[src/rtl/elec_lock_ctrl.sv]
// Keypad password controller for the electronic lock.
// Collects four BCD digits, checks them and times the open/error/lockout dwell.
module elec_lock_ctrl #(
  parameter logic [15:0] PASSWORD = 16'h1234,
  parameter int unsigned OPEN_CYC = 250_000_000,
  parameter int unsigned ERR_CYC  = 50_000_000,
  parameter int unsigned LOCK_CYC = 500_000_000,
  parameter int unsigned MAX_FAIL = 3
) (
  input  logic       clk,
  input  logic       rst_n,
  input  logic       key_valid,
  input  logic [3:0] key_code,
  output logic [1:0] lock_state,
  output logic [2:0] digit_cnt,
  output logic [2:0] fail_cnt,
  output logic       unlock_pulse
);

  localparam int unsigned MAX_AB =
    (OPEN_CYC > ERR_CYC) ? OPEN_CYC : ERR_CYC;
  localparam int unsigned MAX_C =
    (MAX_AB > LOCK_CYC) ? MAX_AB : LOCK_CYC;
  localparam int TW = $clog2(MAX_C + 1);

  localparam logic [TW-1:0] OPEN_LD = TW'(OPEN_CYC - 1);
  localparam logic [TW-1:0] ERR_LD  = TW'(ERR_CYC - 1);
  localparam logic [TW-1:0] LOCK_LD = TW'(LOCK_CYC - 1);
  localparam logic [2:0]    FAIL_MAX = 3'(MAX_FAIL);

  typedef enum logic [1:0] {
    S_IDLE,
    S_OPEN,
    S_ERR,
    S_LOCK
  } state_t;

  state_t          state_q, state_d;
  logic [15:0]     buf_q, buf_d;
  logic [2:0]      dcnt_q, dcnt_d;
  logic            ovf_q, ovf_d;
  logic [2:0]      fcnt_q, fcnt_d;
  logic [TW-1:0]   tmr_q, tmr_d;
  logic [1:0]      ls_q, ls_d;
  logic            pulse_q, pulse_d;

  logic            key_dig;
  logic            key_clr;
  logic            key_ent;
  logic            tmr_zero;
  logic [2:0]      fcnt_inc;

  assign key_dig  = key_valid && (key_code <= 4'd9);
  assign key_clr  = key_valid && (key_code == 4'hA);
  assign key_ent  = key_valid && (key_code == 4'hB);
  assign tmr_zero = (tmr_q == '0);
  assign fcnt_inc = fcnt_q + 3'd1;

  always_comb begin
    state_d = state_q;
    buf_d   = buf_q;
    dcnt_d  = dcnt_q;
    ovf_d   = ovf_q;
    fcnt_d  = fcnt_q;
    tmr_d   = tmr_q - TW'(1);
    pulse_d = 1'b0;
    ls_d    = 2'd0;

    unique case (state_q)
      S_IDLE: begin
        unique case (1'b1)
          key_dig: begin
            if (dcnt_q < 3'd4) begin
              buf_d  = {buf_q[11:0], key_code};
              dcnt_d = dcnt_q + 3'd1;
            end else begin
              ovf_d = 1'b1;
            end
          end
          key_clr: begin
            buf_d  = '0;
            dcnt_d = '0;
            ovf_d  = 1'b0;
          end
          key_ent: begin
            buf_d  = '0;
            dcnt_d = '0;
            ovf_d  = 1'b0;
            if (dcnt_q == 3'd4 && !ovf_q && buf_q == PASSWORD) begin
              state_d = S_OPEN;
              tmr_d   = OPEN_LD;
              fcnt_d  = '0;
              pulse_d = 1'b1;
            end else if (fcnt_inc == FAIL_MAX) begin
              state_d = S_LOCK;
              tmr_d   = LOCK_LD;
              fcnt_d  = fcnt_inc;
            end else begin
              state_d = S_ERR;
              tmr_d   = ERR_LD;
              fcnt_d  = fcnt_inc;
            end
          end
          default: ;
        endcase
      end
      S_OPEN: begin
        if (key_clr || tmr_zero) state_d = S_IDLE;
      end
      S_ERR: begin
        if (tmr_zero) state_d = S_IDLE;
      end
      S_LOCK: begin
        if (tmr_zero) begin
          state_d = S_IDLE;
          fcnt_d  = '0;
        end
      end
      default: state_d = S_IDLE;
    endcase

    unique case (state_d)
      S_OPEN:  ls_d = 2'd1;
      S_ERR:   ls_d = 2'd2;
      S_LOCK:  ls_d = 2'd2;
      default: ls_d = 2'd0;
    endcase
  end

  always_ff @(posedge clk) begin
    if (!rst_n) begin
      state_q <= S_IDLE;
      buf_q   <= '0;
      dcnt_q  <= '0;
      ovf_q   <= 1'b0;
      fcnt_q  <= '0;
      tmr_q   <= '0;
      ls_q    <= 2'd0;
      pulse_q <= 1'b0;
    end else begin
      state_q <= state_d;
      buf_q   <= buf_d;
      dcnt_q  <= dcnt_d;
      ovf_q   <= ovf_d;
      fcnt_q  <= fcnt_d;
      tmr_q   <= tmr_d;
      ls_q    <= ls_d;
      pulse_q <= pulse_d;
    end
  end

  assign lock_state   = ls_q;
  assign digit_cnt    = dcnt_q;
  assign fail_cnt     = fcnt_q;
  assign unlock_pulse = pulse_q;

endmodule

[config.mk]
export PLATFORM = asap7
export DESIGN_NAME = elec_lock_ctrl
export DESIGN_NICKNAME = d
export VERILOG_FILES = /design/src/rtl/elec_lock_ctrl.sv
export SDC_FILE = /design/constraint.sdc
export NUM_CORES = 1
export LEC_CHECK = 0
export BUFFER_PORTS_ARGS = -buffer_cell BUFx2_ASAP7_75t_R
export CAP_MARGIN = 20
export CORE_MARGIN = 1.5
export CORE_UTILIZATION = 60
export CORNER = TC
export DETAILED_ROUTE_END_ITERATION = 10
export GPL_TIMING_DRIVEN = 0
export HOLD_SLACK_MARGIN = 15.0
export PLACE_DENSITY = 0.85
export SETUP_SLACK_MARGIN = 15.0
export SLEW_MARGIN = 20
export SYNTH_ARGS = -nofsm -noshare
export SYNTH_HDL_FRONTEND = slang
export SYNTH_SLANG_ARGS = --single-unit
[constraint.sdc]
# times in ps, capacitances in fF
create_clock -name clk -period 594 [get_ports clk]
set_input_delay 118.8 -clock clk [delete_from_list [all_inputs] [get_ports clk]]
set_output_delay 118.8 -clock clk [all_outputs]
set_load 10 [all_outputs]
==> results of run 1 <==
[path summary, 6_finish.rpt]
path	endpoint	slack, ps	cells after the start	start
hold reg to reg	buf_q[13]	69	2	buf_q[9]
setup / recovery	fail_cnt[0]	272	2	fail_cnt[0]
setup reg to reg	lock_state[0]	280	7	tmr_q[0]
hold / removal	buf_q[13]	69	2	buf_q[9]
[through the flow]
| step | util | total power, mW | worst slack [ps] | cells | instance area [µm²] |
|---|---|---|---|---|---|
| 2_1_floorplan | - | 0.292 | 279 | 289 | 40.1 |
| 3_3_place_gp | 0.672 | 0.303 | 243 | 362 | 42.9 |
| 3_5_place_dp | 0.672 | 0.305 | 242 | 362 | 42.9 |
| 4_1_cts | 0.698 | 0.388 | 270 | 377 | 44.6 |
| 5_1_grt | 0.698 | 0.400 | 259 | 377 | 44.6 |
| 6_report | 0.698 | 0.389 | 272 | 377 | 44.6 |
[placed cells by master (no fill, tap or decap), types with 7 or more instances in the layout]
| cell | Yosys | routed |
|---|---|---|
| AND2x2 | 34 | 34 |
| AND3x1 | 18 | 18 |
| AND4x1 | 18 | 18 |
| AND5x1 | 10 | 10 |
| AO21x1 | 10 | 10 |
| AO32x1 | 7 | 7 |
| BUFx2 | 11 | 36 |
| DFFHQNx1 | 57 | 57 |
| INVx1 | 24 | 24 |
| NOR2x1 | 7 | 7 |
| OA21x2 | 29 | 29 |
| OAI22x1 | 10 | 10 |
| XNOR2x2 | 27 | 27 |
[cell type report]
class,instances,area (µm²),share of cell area
Tap cell,58,1.69,0.0379
Buffer,12,0.948,0.0213
Inverter,24,1.05,0.0236
Sequential cell,57,16.6,0.373
Multi-Input combinational cell,196,21.5,0.482
Clock buffer,15,1.66,0.0373
Timing Repair Buffer,15,1.09,0.0245
[flip-flops by register name (all words and copies together), names as in the netlist]
register	count
unlock_pulse	1
fail_cnt	3
state_q	2
buf_q	16
lock_state	2
tmr_q	29
ovf_q	1
digit_cnt	3
[per-layer routing]
metal / part of all wire / up-vias / GRT usage
M1: - / 1084 / -
M2: 0.40 / 1444 / 0.153
M3: 0.48 / 124 / 0.133
M4: 0.094 / 15 / 0.0274
M5: 0.022 / 2 / 0.0260
M6: 0 / 0 / 0
M7: 0 / - / 0
[worst max-delay path, delay by kind of cell, from the launching register on]
family	cells	cell delay, ps
buf+inv	2	73
flops	1	69
[logic make-up after synthesis]
| family | after synthesis |
|---|---|
| AO/OA/AOI/OAI | 66 |
| XOR/XNOR | 27 |
| buffers and inverters | 36 |
| flip-flops | 57 |
| AND/OR/NAND/NOR | 103 |
[where the power goes]
part / leakage, nW / switching, mW / internal, mW / total (mW)
clock: 2.05 / 0.0398 / 0.0477 / 0.0875
sequential: 12.6 / 0.0177 / 0.144 / 0.162
combinational: 27.5 / 0.0518 / 0.0876 / 0.139
total: 42.1 / 0.109 / 0.279 / 0.389
==> metrics.log, run 1 <==
[metrics] Adder-Cell Fraction of Synth Area: 0
[metrics] starting utilization of the core area: 0.628
[metrics] Finish-stage setup viols: 0
[metrics] number of synthesized register bits: 57
[metrics] sequential fraction of the synthesis area: 0.414
[metrics] measured slew at the worst slew-check pin: roughly 130 ps
[metrics] TritonCTS Buffers: 9
[metrics] diode insertion count for antenna repair: 0
[metrics] status: complete, no violations
[metrics] Setup TNS: 0 ps
[metrics] Die X: about 11 µm
[metrics] DRC violation total after the first TritonRoute iteration: 64
[metrics] total congestion overflow after global routing: 0
[metrics] Synth Cell Area: about 40 µm²
[metrics] # resized after CTS: 0
[metrics] count of unique library cells instantiated by Yosys: 23
[metrics] maximum number of pins on one net before global-route repair: 11
[metrics] Layout Skew: roughly 5.5 ps
[metrics] Boundary Pins: 16
[metrics] Detail Route M3 WL: 320 µm
[metrics] library cell occupying the most area in the post-synthesis netlist: DFFHQNx1
[metrics] combinational family with the most area after synthesis: simple AND/OR/NAND/NOR gates
[metrics] Worst Path Class, Setup: reg2out
[metrics] Final Cycle Share: 0.543
[metrics] buffer levels on the longest clock path: 2
[metrics] Yosys top cell area share: 0.414
[metrics] most common flop cell mapped by yosys: DFFHQNx1
[metrics] Max Fanout on Critical Path: 5
[metrics] delay contributed by the slowest stage of the critical path: between 60 and 70 ps
[metrics] Final Net Count: between 300 and 400
[metrics] Final Routed Wirelength: approximately 670 µm
[metrics] routability congestion estimate from global placement: ~0.53
[metrics] H-tree level count: 3
[metrics] Cell Pwr Density: roughly 8700 nW/µm²
[metrics] launching element type of the critical path: flop
[metrics] core box area: about 64 µm²
[metrics] number of design rule violations left after detail routing: 0
[metrics] compound-gate portion of the synthesized area: 0.182
[metrics] number of buffer cells added on primary ports: 15
[metrics] Avg Synthesized Cell Area: 0.139 µm²
[metrics] clock-pin transition on the worst setup and hold timing paths: around 29 ps
[metrics] Fill cells: 310
[metrics] Post-CTS Setup Bufs: 0
[metrics] ratio of cells with drive above 1 in the final layout: 0.448
[metrics] number of instances in the synthesized netlist: 289
[metrics] kind of end point of the critical path: primary output
[metrics] drt pass-1 iters: 3
[metrics] Max-cap violations: 0
[metrics] routed wire length on M4: 63 µm
[metrics] cells traversed along the worst timing path: INVx1 > BUFx2
[metrics] first-pass GRT wire length: between 1000 and 1500 µm
[metrics] Slowest cell on crit path: DFFHQNx1
[metrics] number of hold-repair buffers added at the cts stage: 0
[metrics] static leakage: between 40 and 50 nW
[metrics] post-layout minimum cycle time: 322 ps
[metrics] y dimension of the die: between 10 and 15 µm
[metrics] endpoints failing hold: 0
[metrics] Root Buffer: BUFx2
[metrics] Hold Crit Class: reg2reg
[metrics] CP arrival: approximately 200 ps
[metrics] Fmax achieved: between 3 and 4 GHz
[metrics] Detailed Place HPWL: 491 µm
[metrics] FP Rows: 29
[metrics] Worst Hold Slack: between 60 and 70 ps
[metrics] Max VDD drop: between 1.5 and 2 mV
[metrics] number of global-route vias before repair: between 2000 and 2500
[metrics] net count of the mapped netlist: ~300
[metrics] vias after detailed routing: 2669
[metrics] data required time at the worst endpoint: roughly 480 ps
[metrics] simple-gate area share of the yosys netlist: 0.246
[metrics] area overhead of the layout relative to synthesis: 11.1%
[metrics] M2 wire length: approximately 270 µm
[metrics] routed wire length per instance: 1.77 µm
[metrics] clk sinks: 57
[metrics] number of synthesis warnings: 1
[metrics] most common cell in the netlist: DFFHQNx1
[metrics] proportion of synthesized flip-flops having asynchronous set or reset: 0
[metrics] clock latency reported for the late side of the worst-skew pair: 61 ps
[metrics] CTS tree: built
[metrics] via/cell ratio: between 7 and 8
[metrics] floorplan die area: ~120 µm²
[metrics] leading cell types by total area after synthesis: DFFHQNx1, XNOR2x2, AND2x2
[metrics] Overall Global Routing Usage: 0.0695
[metrics] most frequent cells after synthesis: DFFHQNx1, AND2x2, OA21x2, XNOR2x2, INVx1
[metrics] post-synthesis xor/xnor area fraction: 0.108
[metrics] Slew Limit Headroom: 0.598
[metrics] unrepaired setup endpoints after global routing: false
[metrics] Slew Limit Fails: 0
[metrics] Post-DRT Antenna Nets: 0
(Power assumes the default switching activity.)
==> run 2: changes to the inputs <==
--- a/config.mk
+++ b/config.mk
@@ -8,12 +8,12 @@
 export BUFFER_PORTS_ARGS = -buffer_cell BUFx2_ASAP7_75t_R
 export CAP_MARGIN = 20
 export CORE_MARGIN = 1.5
-export CORE_UTILIZATION = 60
+export CORE_UTILIZATION = 55
 export CORNER = TC
 export DETAILED_ROUTE_END_ITERATION = 10
 export GPL_TIMING_DRIVEN = 0
 export HOLD_SLACK_MARGIN = 15.0
-export PLACE_DENSITY = 0.85
+export PLACE_DENSITY = 0.83
 export SETUP_SLACK_MARGIN = 15.0
 export SLEW_MARGIN = 20
 export SYNTH_ARGS = -nofsm -noshare
==> constraint.sdc (replaced) <==
# times in ps, capacitances in fF
create_clock -name clk -period 260 [get_ports clk]
set_input_delay 52 -clock clk [delete_from_list [all_inputs] [get_ports clk]]
set_output_delay 52 -clock clk [all_outputs]
set_load 10 [all_outputs]
==> run 2 against run 1 <==
Net effect: the run now ends with setup timing unresolved; count of clock-buffer cells in the layout shrank 2; core utilization shrank 0.47 points; critical path depth grew 5; sequential cell count is the same; critical endpoint is now tmr_q[19]; total power grew 140%.
==> metrics.log, run 2 (synthesis gave the netlist of run 1 again) <==
[metrics] Detailed Place HPWL: 490 µm (-0.39%)
[metrics] via/cell ratio: 7.02 (-0.78%)
[metrics] Fill cells: 327 (+5.5%)
[metrics] y dimension of the die: 11.5 µm (+3.3%)
[metrics] commonest non-fill, non-tap cell in the layout: DFFHQNx1
[metrics] Post-DRT Antenna Nets: 0 (unchanged)
[metrics] Overall Global Routing Usage: 0.0696 (about the same)
[metrics] Cell Pwr Density: 18800 nW/µm² (+120%)
[metrics] TritonCTS Buffers: 9 (unchanged)
[metrics] worst slack at placement: -45.1 ps (-287 ps)
[metrics] Final Cycle Share: 1.10
[metrics] maximum number of pins on one net before global-route repair: 11 (unchanged)
[metrics] endpoints failing hold: 0 (unchanged)
[metrics] measured slew at the worst slew-check pin: 68.9 ps (-59.8 ps)
[metrics] worst reg-to-reg path cell count: 7 (unchanged)
[metrics] top library cells by usage in the layout, fill and taps aside: DFFHQNx1, BUFx3, OA21x2, AND2x2
[metrics] largest register by flop count: tmr_q
[metrics] Die X: 11.5 µm (+3.3%)
[metrics] Layout Skew: 5.68 ps (+0.172 ps)
[metrics] data required time at the worst endpoint: 317 ps (-158 ps)
[metrics] total power: 926 µW (+140%)
[metrics] Hold EP: state_q[0]
[metrics] starting utilization of the core area: 0.565 (-0.0630)
[metrics] first-pass GRT wire length: 1240 µm (+11%)
[metrics] clock latency reported for the late side of the worst-skew pair: 60 ps (about the same)
[metrics] unrepaired setup endpoints after global routing: true
[metrics] Finish-stage setup viols: 17 (+17)
[metrics] FP Rows: 31 (+6.9%)
[metrics] area overhead of the layout relative to synthesis: 22.6%
[metrics] Max VDD drop: 5.43 mV (+170%)
[metrics] failing checks: setup timing
[metrics] DRC violation total after the first TritonRoute iteration: 69 (+7.8%)
[metrics] start point of the critical path: tmr_q[10]
[metrics] hold path depth: 2 (unchanged)
[metrics] clk sinks: 57 (unchanged)
[metrics] CP arrival: 343 ps (+140 ps)
[metrics] Boundary Pins: 16 (unchanged)
[metrics] Root Buffer: BUFx2
[metrics] static leakage: 50.5 nW (+20%)
[metrics] post-route core utilization: 0.693 (-0.00466)
[metrics] clock-pin transition on the worst setup and hold timing paths: 30 ps (about the same)
[metrics] Slew Limit Fails: 0 (unchanged)
[metrics] kind of end point of the critical path: flop
[metrics] beginning of the worst register-to-register path: tmr_q[10]
[metrics] destination of the worst register-to-register timing path: tmr_q[19]
[metrics] core box area: 71.0 µm² (+11%)
[metrics] launching element type of the critical path: flop
[metrics] routability congestion estimate from global placement: 0.578 (+8.3%)
[metrics] Max-cap violations: 0 (unchanged)
[metrics] H-tree level count: 3 (unchanged)
[metrics] diode insertion count for antenna repair: 0 (unchanged)
[metrics] Fmax achieved: 3.49 GHz
[metrics] buffer levels on the longest clock path: 2 (unchanged)
[metrics] final setup margin: -26.4 ps (-298 ps)
[metrics] post-layout minimum cycle time: 286 ps
[metrics] status: complete, but fails checks
[metrics] CTS tree: built
[metrics] routed wire length per instance: 1.79 µm (+0.91%)
[metrics] hold path startpoint: rst_n
[metrics] number of design rule violations left after detail routing: 0 (unchanged)
[metrics] flop2flop setup slack: -26 ps (-307 ps)
[metrics] Slew Limit Headroom: 0.785 (+0.187)
[metrics] number of buffer cells added on primary ports: 15 (unchanged)
[metrics] number of global-route vias before repair: 2684 (+7.8%)
[metrics] floorplan die area: 133 µm² (+6.6%)
[metrics] Worst Path Class, Setup: reg2reg
[metrics] Final Routed Wirelength: 742 µm (+11%)
[metrics] vias after detailed routing: 2915 (+9.2%)
[metrics] Max Fanout on Critical Path: 5 (unchanged)
[metrics] Hold Crit Class: in2reg
[metrics] registers with the most flip-flops: tmr_q (29), buf_q (16)
[metrics] ratio of cells with drive above 1 in the final layout: 0.544 (+0.0956)
[metrics] Final Net Count: 358 (+11%)
[metrics] drt pass-1 iters: 4 (+1)
[metrics] number of flip-flops under the largest register name: 29 (unchanged)
[metrics] total congestion overflow after global routing: 0 (unchanged)
## run 2: layout make-up
| class | count | area (µm²) | area share |
|---|---|---|---|
| tap | 62 | 1.81 | 0.0367 |
| timing repair buffer | 52 | 4.71 | 0.0957 |
| sequential | 57 | 16.6 | 0.338 |
| multi-input combinational | 196 | 22.8 | 0.463 |
| clock buffer | 13 | 1.12 | 0.0228 |
| inverter | 24 | 1.14 | 0.0231 |
| buffer | 11 | 1.04 | 0.0210 |
## run 2: metal layers
layer | track usage | wire (µm)
M2 | 0.162 | 310
M3 | 0.136 | 358
M4 | 0.0181 | 54
M5 | 0.0218 | 18
M6 | 0 | 0
M7 | 0 | 0
## run 2: timing repair
action,in CTS,in global routing
resized for setup,17,11
setup buffers,30,9
setup endpoints to repair,56,40
hold buffers,0,0
pin swaps,22,9
## run 2: report_power, final
part | switching [mW] | total, mW | internal, mW
clock | 0.0874 | 0.152 | 0.0650
sequential | 0.0334 | 0.362 | 0.329
combinational | 0.152 | 0.412 | 0.259
## run 2: through the flow
step	area (µm²)	TNS (ps)	std cells	hold WS [ps]
final	49.2	-273	415	22.9
after global routing	49.2	-336	415	17.6
after CTS	48.4	-206	408	19.8
after detailed placement	43.8	-617	366	70.2
after global placement	43.8	-586	366	69.9
after floorplan	40.9	-167	289	67.7
## run 2: worst max-delay path: stages (launching register included)
cell and delay (ps):
DFFHQNx1 65, AND5x1 48, AND4x2 38, BUFx6f 20
AND4x1 33, XNOR2x2 36, AND2x2 19, OA21x2 23
## run 2: how the worst max path moves through the flow
stage / to / slack, ps / cells after the start
2_1_floorplan: lock_state[0] / -30 / 7
3_3_place_gp: lock_state[0] / -43 / 7
3_5_place_dp: lock_state[0] / -45 / 7
4_1_cts: tmr_q[19] / -23 / 7
5_1_grt: tmr_q[19] / -29 / 7
6_report: tmr_q[19] / -26 / 7
==> run 3: changes to the inputs <==
==> constraint.sdc (replaced) <==
# times in ps, capacitances in fF
create_clock -name clk -period 260 [get_ports clk]
set_input_delay 52 -clock clk [delete_from_list [all_inputs] [get_ports clk]]
set_output_delay 52 -clock clk [all_outputs]
set_load 5 [all_outputs]
==> run 3 against run 2 <==
Net effect: the flow still finishes with violations (setup timing); core utilization rose by 1.2 points; combinational power decreased by 1%; total power rose by 2.5%; setup slack worse by 2.0 ps; sequential share of layout area decreased by 0.61 points; die area is the same; worst hold slack got worse by 2.8 ps; first-iteration DRC count decreased by 1.4%.
==> metrics.log, run 3 (synthesis gave the netlist of run 1 again) <==
[metrics] status: complete, but fails checks
[metrics] Slew Limit Fails: 0 (unchanged)
[metrics] kind of end point of the critical path: flop
[metrics] diode insertion count for antenna repair: 0 (unchanged)
[metrics] total congestion overflow after global routing: 0 (unchanged)
[metrics] destination of the worst register-to-register timing path: tmr_q[28]
[metrics] H-tree level count: 3 (unchanged)
[metrics] Final Routed Wirelength: 768 µm (+3.5%)
[metrics] Max VDD drop: 5.08 mV (-6.4%)
[metrics] Max Fanout on Critical Path: 7 (+2)
[metrics] vias after detailed routing: 2936 (+0.72%)
[metrics] Final Net Count: 362 (+1.1%)
[metrics] DRC violation total after the first TritonRoute iteration: 68 (-1.4%)
[metrics] hold path depth: 2 (unchanged)
[metrics] area overhead of the layout relative to synthesis: 24.8%
[metrics] top library cells by usage in the layout, fill and taps aside: DFFHQNx1, BUFx3, BUFx2, AND2x2, OA21x2
[metrics] CP arrival: 346 ps (+3 ps)
[metrics] via/cell ratio: 6.97 (-0.72%)
[metrics] y dimension of the die: 11.5 µm (unchanged)
[metrics] first-pass GRT wire length: 1220 µm (-1.3%)
[metrics] buffer levels on the longest clock path: 2 (unchanged)
[metrics] starting utilization of the core area: 0.565 (unchanged)
[metrics] worst reg-to-reg path cell count: 7 (unchanged)
[metrics] number of flip-flops under the largest register name: 29 (unchanged)
[metrics] Setup TNS: -332 ps (-58.5 ps)
[metrics] endpoints failing hold: 0 (unchanged)
[metrics] commonest non-fill, non-tap cell in the layout: DFFHQNx1
[metrics] global-route layer with the greatest usage: M3
[metrics] floorplan die area: 133 µm² (unchanged)
[metrics] flop2flop setup slack: -28 ps (-2 ps)
[metrics] number of design rule violations left after detail routing: 0 (unchanged)
[metrics] clock latency reported for the late side of the worst-skew pair: 61 ps (about the same)
[metrics] Fmax achieved: 3.47 GHz (-0.70%)
[metrics] number of buffer cells added on primary ports: 15 (unchanged)
[metrics] Max-cap violations: 0 (unchanged)
[metrics] failing checks: setup timing
[metrics] CTS tree: built
[metrics] Final Cycle Share: 1.11 (+0.00780)
[metrics] total power: 949 µW (+2.5%)
[metrics] number of global-route vias before repair: 2734 (+1.9%)
[metrics] core box area: 71.0 µm² (unchanged)
[metrics] hold path startpoint: rst_n
[metrics] clock-pin transition on the worst setup and hold timing paths: 30 ps (about the same)
[metrics] GR Util M2: 0.141 (-0.0206)
[metrics] post-route core utilization: 0.706 (+0.0121)
[metrics] largest register by flop count: tmr_q
[metrics] drt pass-1 iters: 4 (unchanged)
[metrics] Die X: 11.5 µm (unchanged)
[metrics] Root Buffer: BUFx2
[metrics] post-layout minimum cycle time: 288 ps (+2.03 ps)
[metrics] Hold Crit Class: in2reg
[metrics] maximum number of pins on one net before global-route repair: 11 (unchanged)
[metrics] launching element type of the critical path: flop
[metrics] Finish-stage setup viols: 21 (+4)
[metrics] GR M4 Demand/Resource: 0.0169 (-0.00119)
[metrics] routed wire length per instance: 1.82 µm (+2.0%)
[metrics] Worst Path Class, Setup: reg2reg
[metrics] Post-DRT Antenna Nets: 0 (unchanged)
[metrics] Layout Skew: 5.84 ps (+0.157 ps)
[metrics] routability congestion estimate from global placement: 0.544 (-5.8%)
[metrics] Slew Limit Headroom: 0.782 (-0.00255)
[metrics] ratio of cells with drive above 1 in the final layout: 0.549 (+0.00484)
[metrics] final setup margin: -28.4 ps (-2.03 ps)
[metrics] clk sinks: 57 (unchanged)
[metrics] fraction of M3 tracks used by global routing: 0.152 (+0.0156)
[metrics] Overall Global Routing Usage: 0.0699 (+0.000312)
[metrics] Hold EP: state_q[0]
[metrics] FP Rows: 31 (unchanged)
[metrics] beginning of the worst register-to-register path: tmr_q[7]
[metrics] Cell Pwr Density: 19000 nW/µm² (+0.73%)
[metrics] Detailed Place HPWL: 512 µm (+4.6%)
[metrics] registers with the most flip-flops: tmr_q (29), buf_q (16)
[metrics] unrepaired setup endpoints after global routing: true
[metrics] data required time at the worst endpoint: 318 ps (about the same)
[metrics] static leakage: 51.9 nW (+2.9%)
[metrics] TritonCTS Buffers: 9 (unchanged)
[metrics] measured slew at the worst slew-check pin: 69.7 ps (+0.817 ps)
[metrics] Boundary Pins: 16 (unchanged)
==> run 3: cell type report <==
cell class              instances  area, µm²
multi-input cells             196       22.9
fillers                       310       20.9
flip-flops and latches         57       16.6
repair buffers                 56       5.18
well taps                      62       1.81
clock buffers                  14       1.37
inverters                      24       1.11
plain buffers                  11       1.04
clock inverters                 1     0.0729
==> run 3: worst max path at each step <==
stage / from / end / slack (ps) / cells after the start
5_1_grt: tmr_q[7] / tmr_q[28] / -35 / 7
2_1_floorplan: tmr_q[0] / lock_state[0] / -30 / 7
4_1_cts: tmr_q[2] / tmr_q[13] / -31 / 6
3_5_place_dp: tmr_q[0] / lock_state[0] / -42 / 7
3_3_place_gp: tmr_q[0] / lock_state[0] / -40 / 7
6_report: tmr_q[7] / tmr_q[28] / -28 / 7
==> run 3: repair_timing <==
item | in CTS | in global routing
pin swaps | 17 | 11
hold buffers | 0 | 0
gates resized for setup | 11 | 14
cloned | 0 | 0
setup buffers | 29 | 14
endpoints found under the setup margin | 55 | 47
==> run 3: critical path, cell delays in order (launching register included) <==
cell and delay [ps]:
DFFHQNx1 66, AND5x1 48, AND4x2 38, BUFx6f 21, AND4x1 34, XNOR2x2 37
AND2x2 19, OA21x2 23
==> run 3: through the flow <==
stage                     instances  instance area (µm²)  setup WS (ps)  hold slack, ps
after floorplan                 289                 40.9          -29.8            67.7
final                           421                 50.1          -28.4            20.1
after global routing            421                 50.1          -34.9            16.3
after global placement          366                 43.8          -40.4            69.9
after detailed placement        366                 43.8          -41.7            70.3
after CTS                       409                 48.4          -31.2            18.6
==> run 3: layer usage <==
metal / wire length, µm / vias to the layer above / share of wire
M1: - / 1163 / -
M2: 274 / 1584 / 0.36
M3: 414 / 160 / 0.54
M4: 56 / 29 / 0.073
M5: 22 / 0 / 0.029
M6: 0 / 0 / 0
M7: 0 / - / 0
==> run 3: power by group <==
group | switching, mW | internal [mW] | total, mW
sequential | 0.0353 | 0.329 | 0.364
clock | 0.0929 | 0.0856 | 0.178
combinational | 0.149 | 0.258 | 0.407
